**config.mk**
```make
export PLATFORM = ihp-sg13g2
export DESIGN_NAME = uart_rx_fifo
export DESIGN_NICKNAME = d
export VERILOG_FILES = /design/src/rtl/uart_rx_fifo.sv
export SDC_FILE = /design/constraint.sdc
export NUM_CORES = 1
export LEC_CHECK = 0
export ABC_AREA = 1
export ABC_CLOCK_PERIOD_IN_PS = 2100
export BUFFER_PORTS_ARGS = -buffer_cell sg13g2_buf_2
export CORE_MARGIN = 30
export CORE_UTILIZATION = 34
export DETAILED_ROUTE_END_ITERATION = 10
export GPL_ROUTABILITY_DRIVEN = 1
export GPL_TIMING_DRIVEN = 1
export PLACE_DENSITY = 0.5
export SLEW_MARGIN = 25
export SYNTH_ARGS = -nofsm -noshare
export SYNTH_HDL_FRONTEND = slang
export SYNTH_SLANG_ARGS = --single-unit
```
**constraint.sdc**
```tcl
create_clock -name i_pclk -period 2.1 [get_ports i_pclk]
set_input_delay 0.42 -clock i_pclk [delete_from_list [all_inputs] [get_ports i_pclk]]
set_output_delay 0.42 -clock i_pclk [all_outputs]
set_load 0.1 [all_outputs]
```
**src/rtl/uart_rx_fifo.sv**
```systemverilog
// rtl/uart_rx_fifo.sv - UART 8N1 receiver, 16x oversampled, feeding an 8-deep read FIFO
module uart_rx_fifo #(
    parameter int CLKS_PER_TICK = 651,
    parameter int DATA_BITS     = 8,
    parameter int FIFO_DEPTH    = 8,
    parameter int PTR_W         = 3
) (
    input  logic                 i_pclk,
    input  logic                 i_rst_n,
    input  logic                 i_rx,
    input  logic                 i_rd_req,
    input  logic                 i_err_clr,
    output logic [DATA_BITS-1:0] o_rd_data,
    output logic                 o_rd_ready,
    output logic                 o_fifo_empty,
    output logic                 o_fifo_full,
    output logic [PTR_W:0]       o_fifo_count,
    output logic                 o_frame_err,
    output logic                 o_overrun_err
);
    localparam int TICK_W = (CLKS_PER_TICK > 1) ? $clog2(CLKS_PER_TICK) : 1;
    localparam int BIT_W  = (DATA_BITS > 1) ? $clog2(DATA_BITS) : 1;

    localparam logic [TICK_W-1:0] TICK_LAST = TICK_W'(CLKS_PER_TICK - 1);
    localparam logic [TICK_W-1:0] TICK_ONE  = TICK_W'(1);
    localparam logic [BIT_W-1:0]  BIT_LAST  = BIT_W'(DATA_BITS - 1);
    localparam logic [BIT_W-1:0]  BIT_ONE   = BIT_W'(1);
    localparam logic [PTR_W:0]    CNT_FULL  = (PTR_W+1)'(FIFO_DEPTH);
    localparam logic [PTR_W:0]    CNT_ONE   = (PTR_W+1)'(1);
    localparam logic [PTR_W-1:0]  PTR_ONE   = PTR_W'(1);

    localparam logic [1:0] S_IDLE  = 2'd0;
    localparam logic [1:0] S_START = 2'd1;
    localparam logic [1:0] S_DATA  = 2'd2;
    localparam logic [1:0] S_STOP  = 2'd3;

    logic                 r_rx_meta;
    logic                 r_rx_sync;
    logic [1:0]           r_state;
    logic [TICK_W-1:0]    r_tick_cnt;
    logic [3:0]           r_s;
    logic [BIT_W-1:0]     r_bit_idx;
    logic [DATA_BITS-1:0] r_shift;
    logic                 r_push;
    logic [DATA_BITS-1:0] r_mem [FIFO_DEPTH];
    logic [PTR_W-1:0]     r_wr_ptr;
    logic [PTR_W-1:0]     r_rd_ptr;
    logic [PTR_W:0]       r_count;
    logic [DATA_BITS-1:0] r_rd_data;
    logic                 r_rd_ready;
    logic                 r_frame_err;
    logic                 r_overrun_err;

    logic w_tick;
    logic w_full;
    logic w_empty;
    logic w_pop;
    logic w_push_ok;
    logic w_overrun;
    logic w_stop_bad;

    always_ff @(posedge i_pclk or negedge i_rst_n) begin
        if (!i_rst_n) begin
            r_rx_meta <= 1'b1;
            r_rx_sync <= 1'b1;
        end else begin
            r_rx_meta <= i_rx;
            r_rx_sync <= r_rx_meta;
        end
    end

    // Counter parked at zero in IDLE so every bit is timed from the detected falling edge
    assign w_tick = (r_state != S_IDLE) && (r_tick_cnt == TICK_LAST);

    always_ff @(posedge i_pclk or negedge i_rst_n) begin
        if (!i_rst_n) begin
            r_tick_cnt <= '0;
        end else if (r_state == S_IDLE || w_tick) begin
            r_tick_cnt <= '0;
        end else begin
            r_tick_cnt <= r_tick_cnt + TICK_ONE;
        end
    end

    always_ff @(posedge i_pclk or negedge i_rst_n) begin
        if (!i_rst_n) begin
            r_state   <= S_IDLE;
            r_s       <= '0;
            r_bit_idx <= '0;
            r_shift   <= '0;
            r_push    <= 1'b0;
        end else begin
            r_push <= 1'b0;
            case (r_state)
                S_IDLE: begin
                    r_s <= '0;
                    if (!r_rx_sync) r_state <= S_START;
                end
                S_START: if (w_tick) begin
                    if (r_s == 4'd7) begin
                        r_s       <= '0;
                        r_bit_idx <= '0;
                        r_state   <= r_rx_sync ? S_IDLE : S_DATA;
                    end else begin
                        r_s <= r_s + 4'd1;
                    end
                end
                S_DATA: if (w_tick) begin
                    if (r_s == 4'd15) begin
                        r_s                 <= '0;
                        r_shift[r_bit_idx]  <= r_rx_sync;
                        if (r_bit_idx == BIT_LAST) r_state <= S_STOP;
                        else r_bit_idx <= r_bit_idx + BIT_ONE;
                    end else begin
                        r_s <= r_s + 4'd1;
                    end
                end
                default: if (w_tick) begin
                    if (r_s == 4'd15) begin
                        r_push  <= r_rx_sync;
                        r_state <= S_IDLE;
                    end else begin
                        r_s <= r_s + 4'd1;
                    end
                end
            endcase
        end
    end

    assign w_stop_bad = (r_state == S_STOP) && w_tick && (r_s == 4'd15) && !r_rx_sync;
    assign w_full     = (r_count == CNT_FULL);
    assign w_empty    = (r_count == '0);
    // Skip the cycle rd_ready is high: the slave is still holding rd_req while it sees completion
    assign w_pop      = i_rd_req && !w_empty && !r_rd_ready;
    assign w_push_ok  = r_push && (!w_full || w_pop);
    assign w_overrun  = r_push && w_full && !w_pop;

    always_ff @(posedge i_pclk) begin
        if (w_push_ok) r_mem[r_wr_ptr] <= r_shift;
    end

    always_ff @(posedge i_pclk or negedge i_rst_n) begin
        if (!i_rst_n) begin
            r_wr_ptr      <= '0;
            r_rd_ptr      <= '0;
            r_count       <= '0;
            r_rd_data     <= '0;
            r_rd_ready    <= 1'b0;
            r_frame_err   <= 1'b0;
            r_overrun_err <= 1'b0;
        end else begin
            r_rd_ready <= w_pop;
            if (w_pop) begin
                r_rd_data <= r_mem[r_rd_ptr];
                r_rd_ptr  <= r_rd_ptr + PTR_ONE;
            end
            if (w_push_ok) r_wr_ptr <= r_wr_ptr + PTR_ONE;
            case ({w_push_ok, w_pop})
                2'b10:   r_count <= r_count + CNT_ONE;
                2'b01:   r_count <= r_count - CNT_ONE;
                default: r_count <= r_count;
            endcase
            if (w_stop_bad) r_frame_err <= 1'b1;
            else if (i_err_clr) r_frame_err <= 1'b0;
            if (w_overrun) r_overrun_err <= 1'b1;
            else if (i_err_clr) r_overrun_err <= 1'b0;
        end
    end

    assign o_rd_data     = r_rd_data;
    assign o_rd_ready    = r_rd_ready;
    assign o_fifo_empty  = w_empty;
    assign o_fifo_full   = w_full;
    assign o_fifo_count  = r_count;
    assign o_frame_err   = r_frame_err;
    assign o_overrun_err = r_overrun_err;
endmodule
```
==> metrics.cfg, run 1 <==
[clocking]
clock_tree.root_cell=buf_8
ctsHoldBuffers=0
insertion_delay_ps=370
cts_tree=done
htree_levels=5
cts_buffers=49
ctsResizeCount=0
clock-sinks=115
path_clk_slew_ps=20
cts_buffer_depth=3
cts_setup_buffers=0

[yosys]
synth_mux_area_share_pct=0
synth_comb_area_leader=simple AND/OR/NAND/NOR gates
mappedNetlistArea_sq_um=9890
syn_inst=613
yosysTopAreaCell=dfrbpq_1
yosysWarnings=1
synth-main-ff-cell=dfrbpq_1
yosysMostFrequentCell=dfrbpq_1
synthSimpleGateAreaFrac_pct=21.4
synth_seq_cells=115
synth.area.top_cells=dfrbpq_1 57%, nand2_1 7.6%, o21ai_1 6.1%, a21oi_1 5.4%, nor2_1 5.0%
synth.distinct_cells=26
synth_top_area_share_pct=57.0
post_synth.cell_area_avg_sq_um=16.1
synth_compound_area_share_pct=12.8
yosysSeqAreaShare_pct=57.0
ys_top_cells_by_count=115 x dfrbpq_1, 103 x nand2_1, 68 x nor2_1, 67 x o21ai_1, 63 x inv_1
synth_xor_area_share_pct=1.76

[sta]
finalWorstSetupSlack_ps=556
slew_violations=0
rsz0062_at_grt=no
finalSetupViolCount=0
max_freq_mhz=648
tightest_slew_ps=263
post-route-min-period_ps=1540
setup_tns_ps=0
fin_crit_sh_pct=73.5
fin_skew_ps=7.84
max_slew_margin_pct=89.5
final_hold_viol_count=0
fanout_violations=1

[worst_setup_path]
end_kind=output port
cp.required_ps=1680
crit_type=reg2out
cp_max_fo=5
cp-start-kind=flip-flop
arrival_ps=1120

[floorplan]
chipHeight_microns=231
nWellTaps=0
ios=22
dieArea_sq_um=53200
fp-row-count=45
core-area_sq_um=28900
die_width_microns=231
initial_core_util_pct=34.2

[min_path]
hold_path.class=in2reg

[final_layout]
utilization_pct=41.7
diodes=0
syn_to_final_growth_pct=21.9
postLayoutCellArea_sq_um=12100
drive_above_1_share_pct=11.9
nNetsFinal=765

[power_and_ir_drop]
vdd_drop_max_uv=3610
p_leak_nw=1120
powerDensity_nw_per_um2=539
finalPower_mw=6.50

[drt]
metal3WireLength_microns=7980
routedWlPerCell_microns=22.5
num_vias=4383
drt_iter0_drc=102
drt-total-wl_microns=17300
viasPerCell=5.68
drc_errors=0
metal4WireLength_microns=242
metal2_length_microns=9090
first_pass_iters=4
ant_nets=0

[placed_design]
dp_slack_ps=521
gp_congestion=0.483
portBuffers=21
dp_hpwl_microns=12900
placed_cell_area_sq_um=10500

[global_routing]
grt_start_max_net_pins=17
antenna_found_initial=0
track_usage_pct=4.48
grt_pass1_vias=4408
grt_pass1_wl_microns=27800
grt_overflow_total=0

[run_status]
outcome=finished, violations left
violations=max-fanout violations

[flow_run]
maxCapViolCount=0

cell usage in the layout, fill, tap and decap left out, drive strengths merged:
cell	count
and2	1
a221oi	1
dfrbpq	115
nand3	36
a22oi	6
inv	78
nor3	22
xor2	1
nand2	107
nand4	5
nor2b	3
nand2b	13
xnor2	11
nor2	71
buf	108
o21ai	67
tiehi	64
a21oi	62
state kept, by name (all words and copies together) (netlist names), 2 cells and up:
signal        count
o_fifo_count      4
o_rd_data         8
r_bit_idx         3
r_rd_ptr          3
r_wr_ptr          3
r_s               4
r_mem            64
r_shift           8
r_state           2
r_tick_cnt       10
stage by stage:
stage / hold WS, ps / std cells
floorplan: 184 / 676
global placement: 190 / 709
detailed placement: 193 / 709
CTS: 147 / 771
global route: 137 / 771
finish: 165 / 771
layer usage:
metal | global-route usage [%] | part of all wire [%] | up-vias
Metal1 | - | - | 2349
Metal2 | 10.8 | 53 | 1984
Metal3 | 7.45 | 46 | 50
Metal4 | 0 | 1.4 | 0
Metal5 | 0 | 0 | -
power breakdown:
part	switching, mW	internal [mW]
combinational	0.193	0.0836
clock	0.879	2.27
sequential	0.0501	3.02
total	1.12	5.38
worst max-delay path: stages (launching register included):
cell and delay [ps]:
dfrbpq_1 220, nor2_1 120, nand2_1 150, inv_1 60, buf_2 220
layout make-up:
cell class,count,area [sq um]
clock inverter,13,70.8
timing repair buffer,59,468
inverter,65,361
multi-input combinational,406,3560
sequential,115,5630
clock buffer,49,1500
tie,64,464
fill,1789,16800
worst paths after layout:
kind                                 start           end  slack, ps  depth (start not counted)
hold / removal                        i_rx     r_rx_meta        160                          2
hold reg to reg                  r_rx_meta     r_rx_sync        200                          0
min in group asynchronous          i_rst_n    o_rd_ready        280                          1
setup / recovery           o_fifo_count[2]  o_fifo_empty        560                          4
setup reg to reg           o_fifo_count[0]   r_mem[2][7]        740                          9
max in group asynchronous          i_rst_n        r_s[2]       1280                          3
cells by family after synthesis:
logic type             Yosys count
other                            1
buffers and inverters           91
flip-flops                     115
AND/OR/NAND/NOR                258
AO/OA/AOI/OAI                  136
XOR/XNOR                        12
No activity file was read; power rests on OpenSTA's default activity.
==> run 2, diff against run 1 <==
--- a/config.mk
+++ b/config.mk
@@ -5,15 +5,15 @@
 export SDC_FILE = /design/constraint.sdc
 export NUM_CORES = 1
 export LEC_CHECK = 0
-export ABC_AREA = 1
-export ABC_CLOCK_PERIOD_IN_PS = 2100
+export ABC_AREA = 0
+export ABC_CLOCK_PERIOD_IN_PS = 1400
 export BUFFER_PORTS_ARGS = -buffer_cell sg13g2_buf_2
 export CORE_MARGIN = 30
 export CORE_UTILIZATION = 34
 export DETAILED_ROUTE_END_ITERATION = 10
 export GPL_ROUTABILITY_DRIVEN = 1
 export GPL_TIMING_DRIVEN = 1
-export PLACE_DENSITY = 0.5
+export PLACE_DENSITY = 0.52
 export SLEW_MARGIN = 25
 export SYNTH_ARGS = -nofsm -noshare
 export SYNTH_HDL_FRONTEND = slang
==> constraint.sdc (replaced) <==
create_clock -name i_pclk -period 1.4 [get_ports i_pclk]
set_input_delay 0.28 -clock i_pclk [delete_from_list [all_inputs] [get_ports i_pclk]]
set_output_delay 0.28 -clock i_pclk [all_outputs]
set_load 0.1 [all_outputs]
==> metrics.cfg, run 2 <==
[yosys]
yosysMostFrequentCell=dfrbpq_1
synth-main-ff-cell=dfrbpq_1
synth.area.top_cells=dfrbpq_1 58%, mux2_1 13%, mux4_1 6.3%, buf_1 2.5%, nor2_1 2.2%
syn_inst=440  ; -28%
post_synth.cell_area_avg_sq_um=22.1  ; +37%
ys_top_cells_by_count=115 x dfrbpq_1, 71 x mux2_1, 33 x buf_1, 30 x nor2_1, 23 x a21oi_1
synth_top_area_share_pct=58.0  ; +1.1 points
yosysTopAreaCell=dfrbpq_1
yosysSeqAreaShare_pct=58.0  ; +1.1 points
yosysWarnings=1  ; unchanged
synth_seq_cells=115  ; unchanged
synth.distinct_cells=30  ; +15%
mappedNetlistArea_sq_um=9710  ; -1.9%

[drt]
drt-total-wl_microns=15700  ; -9.4%
num_vias=3444  ; -21%
viasPerCell=5.77  ; +1.5%
first_pass_iters=4  ; unchanged
drc_errors=0  ; unchanged
routedWlPerCell_microns=26.3  ; +17%
ant_nets=0  ; unchanged
drt_iter0_drc=68  ; -33%

[worst_setup_path]
cp_max_fo=7  ; +2
crit_type=reg2out
cp.required_ps=1120  ; -560 ps
timing.reg2reg.setup_slack_ps=100  ; -640 ps
r2r-end=r_mem[1][5]
reg2regPathDepth=6  ; -3
arrival_ps=1050  ; -70 ps
cp-start-kind=flip-flop
end_kind=output port
r2r-start=o_fifo_count[1]

[min_path]
worstHoldStart=i_err_clr
worstHoldEndpoint=o_overrun_err
hold_path.class=in2reg
holdPathStages=3  ; +1

[final_layout]
largest_register_ffs=64  ; unchanged
syn_to_final_growth_pct=26.2
utilization_pct=43.7  ; +2.0 points
fill_cells=1608  ; -10%
top_register=r_mem
reg_top3=r_mem: 64 flops, r_tick_cnt: 10 flops
multi_input_area_sq_um=3710  ; +4.2%
final_cell_mix=110 x dfrbpq_1, 71 x mux2_1, 64 x tiehi
seq_area_sq_um=5640  ; +0.16%
layout.cells.most_common=dfrbpq_1
nNetsFinal=591  ; -23%
drive_above_1_share_pct=16.4  ; +4.5 points
diodes=0  ; unchanged

[floorplan]
fp-row-count=44  ; -2.2%
initial_core_util_pct=34.6  ; +0.42 points
nWellTaps=0  ; unchanged
ios=22  ; unchanged
chipHeight_microns=229  ; -0.69%
dieArea_sq_um=52400  ; -1.4%
die_width_microns=229  ; -0.69%
core-area_sq_um=28000  ; -3.1%

[power_and_ir_drop]
powerDensity_nw_per_um2=960  ; +78%
p_leak_nw=1080  ; -3.7%
vdd_drop_max_uv=9160  ; +150%

[run_status]
outcome=finished, violations left
violations=max-fanout violations

[global_routing]
grt_pass1_wl_microns=25100  ; -9.5%
track_usage_pct=4.22  ; -0.26 points
grt_overflow_total=0  ; unchanged
grt_pass1_vias=3810  ; -14%
grt_start_max_net_pins=17  ; unchanged
antenna_found_initial=0  ; unchanged

[clocking]
path_clk_slew_ps=20  ; about the same
htree_levels=5  ; unchanged
cts_buffers=49  ; unchanged
clock-sinks=115  ; unchanged
cts_tree=done
cts_setup_buffers=0  ; unchanged
clock_tree.root_cell=buf_8
insertion_delay_ps=370  ; about the same
cts_buffer_depth=3  ; unchanged

[sta]
finalSetupViolCount=0  ; unchanged
max_freq_mhz=754
fin_skew_ps=12.3  ; +4.44 ps
setup_tns_ps=0  ; unchanged
fin_crit_sh_pct=94.7
slew_violations=0  ; unchanged
max_slew_margin_pct=88.4  ; -1.1 points
tightest_slew_ps=290  ; +27.4 ps
fanout_violations=1  ; unchanged
final_hold_viol_count=0  ; unchanged
post-route-min-period_ps=1330
rsz0062_at_grt=yes

[placed_design]
dp_hpwl_microns=11100  ; -14%
portBuffers=21  ; unchanged
gp_congestion=0.460  ; -4.7%

[flow_run]
maxCapViolCount=0  ; unchanged

## run 2: cell count changes after synthesis, moves of 8 or more
cell     previous run  this run
a21oi_1            59        23
mux2_1              0        71
nand2_1           103        14
inv_1              63        14
nand3_1            36        16
o21ai_1            67        10
nor3_2              9         0
nor2_1             68        30
buf_8               8         0
nor2b_1             3        14
buf_1              11        33
mux4_1              0        16
## run 2: per-stage QoR
step                hold WS (ps)  instance area (sq um)  setup WS (ps)  instances  total power, mW
global placement             185                  10600          -56.8        534             7.04
floorplan                    184                  10200           -390        503             6.68
finish                       110                  12300           74.4        597             11.8
CTS                         81.1                  12200           1.91        597             11.8
global route                 104                  12300          -36.6        597             12.2
detailed placement           192                  10600          -63.2        534             7.05
## run 2: where the power goes
part,switching [mW],total (mW),internal [mW]
logic,1.07,1.94,0.869
clock network,1.32,4.73,3.41
registers,0.213,5.10,4.89
## run 2: area by class of cell
class | count | share of cell area (%)
flip-flops and latches | 115 | 46.0
multi-input cells | 271 | 30.2
clock buffers | 49 | 12.3
repair buffers | 71 | 6.45
tie cells | 64 | 3.79
inverters | 14 | 0.622
clock inverters | 13 | 0.577
## run 2: what timing repair did
item,CTS,global route
resized for setup,1,4
endpoints found under the hold margin,1,0
hold buffers,1,0
setup endpoints to repair,1,11
pin swaps,0,1
## run 2: routing by layer
metal | vias up | wire, microns | GRT usage (%)
Metal5 | - | 0 | 0
Metal4 | 0 | 144 | 0
Metal3 | 21 | 7070 | 7.15
Metal2 | 1515 | 8460 | 10.0
Metal1 | 1908 | - | -
## run 2: worst max-delay path by stage
stage / startpoint / slack, ps / endpoint / cells past startpoint
after floorplan: o_fifo_count[0] / -390 / r_rd_ptr[2] / 6
after global placement: i_rd_req / -60 / r_mem[1][3] / 7
after detailed placement: i_rd_req / -60 / r_mem[1][0] / 7
after CTS: o_fifo_count[0] / 2 / o_fifo_empty / 3
after global routing: o_fifo_count[1] / -40 / r_mem[1][4] / 6
final: o_fifo_count[0] / 70 / o_fifo_empty / 3
## run 2: cell families after synthesis
| kind of cell | after synthesis | share of synthesized area, % |
|---|---|---|
| AOI/OAI and AO/OA | 38 | 3.70 |
| xor gates and xnor gates | 19 | 2.84 |
| buffers and inverters | 53 | 3.87 |
| DFF | 115 | 58.0 |
| muxes | 87 | 19.5 |
| other | 1 | 0.0748 |
| and+or+nand+nor | 127 | 11.9 |
## run 2: critical path, stage by stage, from the launching register on
cell	delay, ps
dfrbpq_2	210
buf_8	90
nor4_2	200
buf_8	170
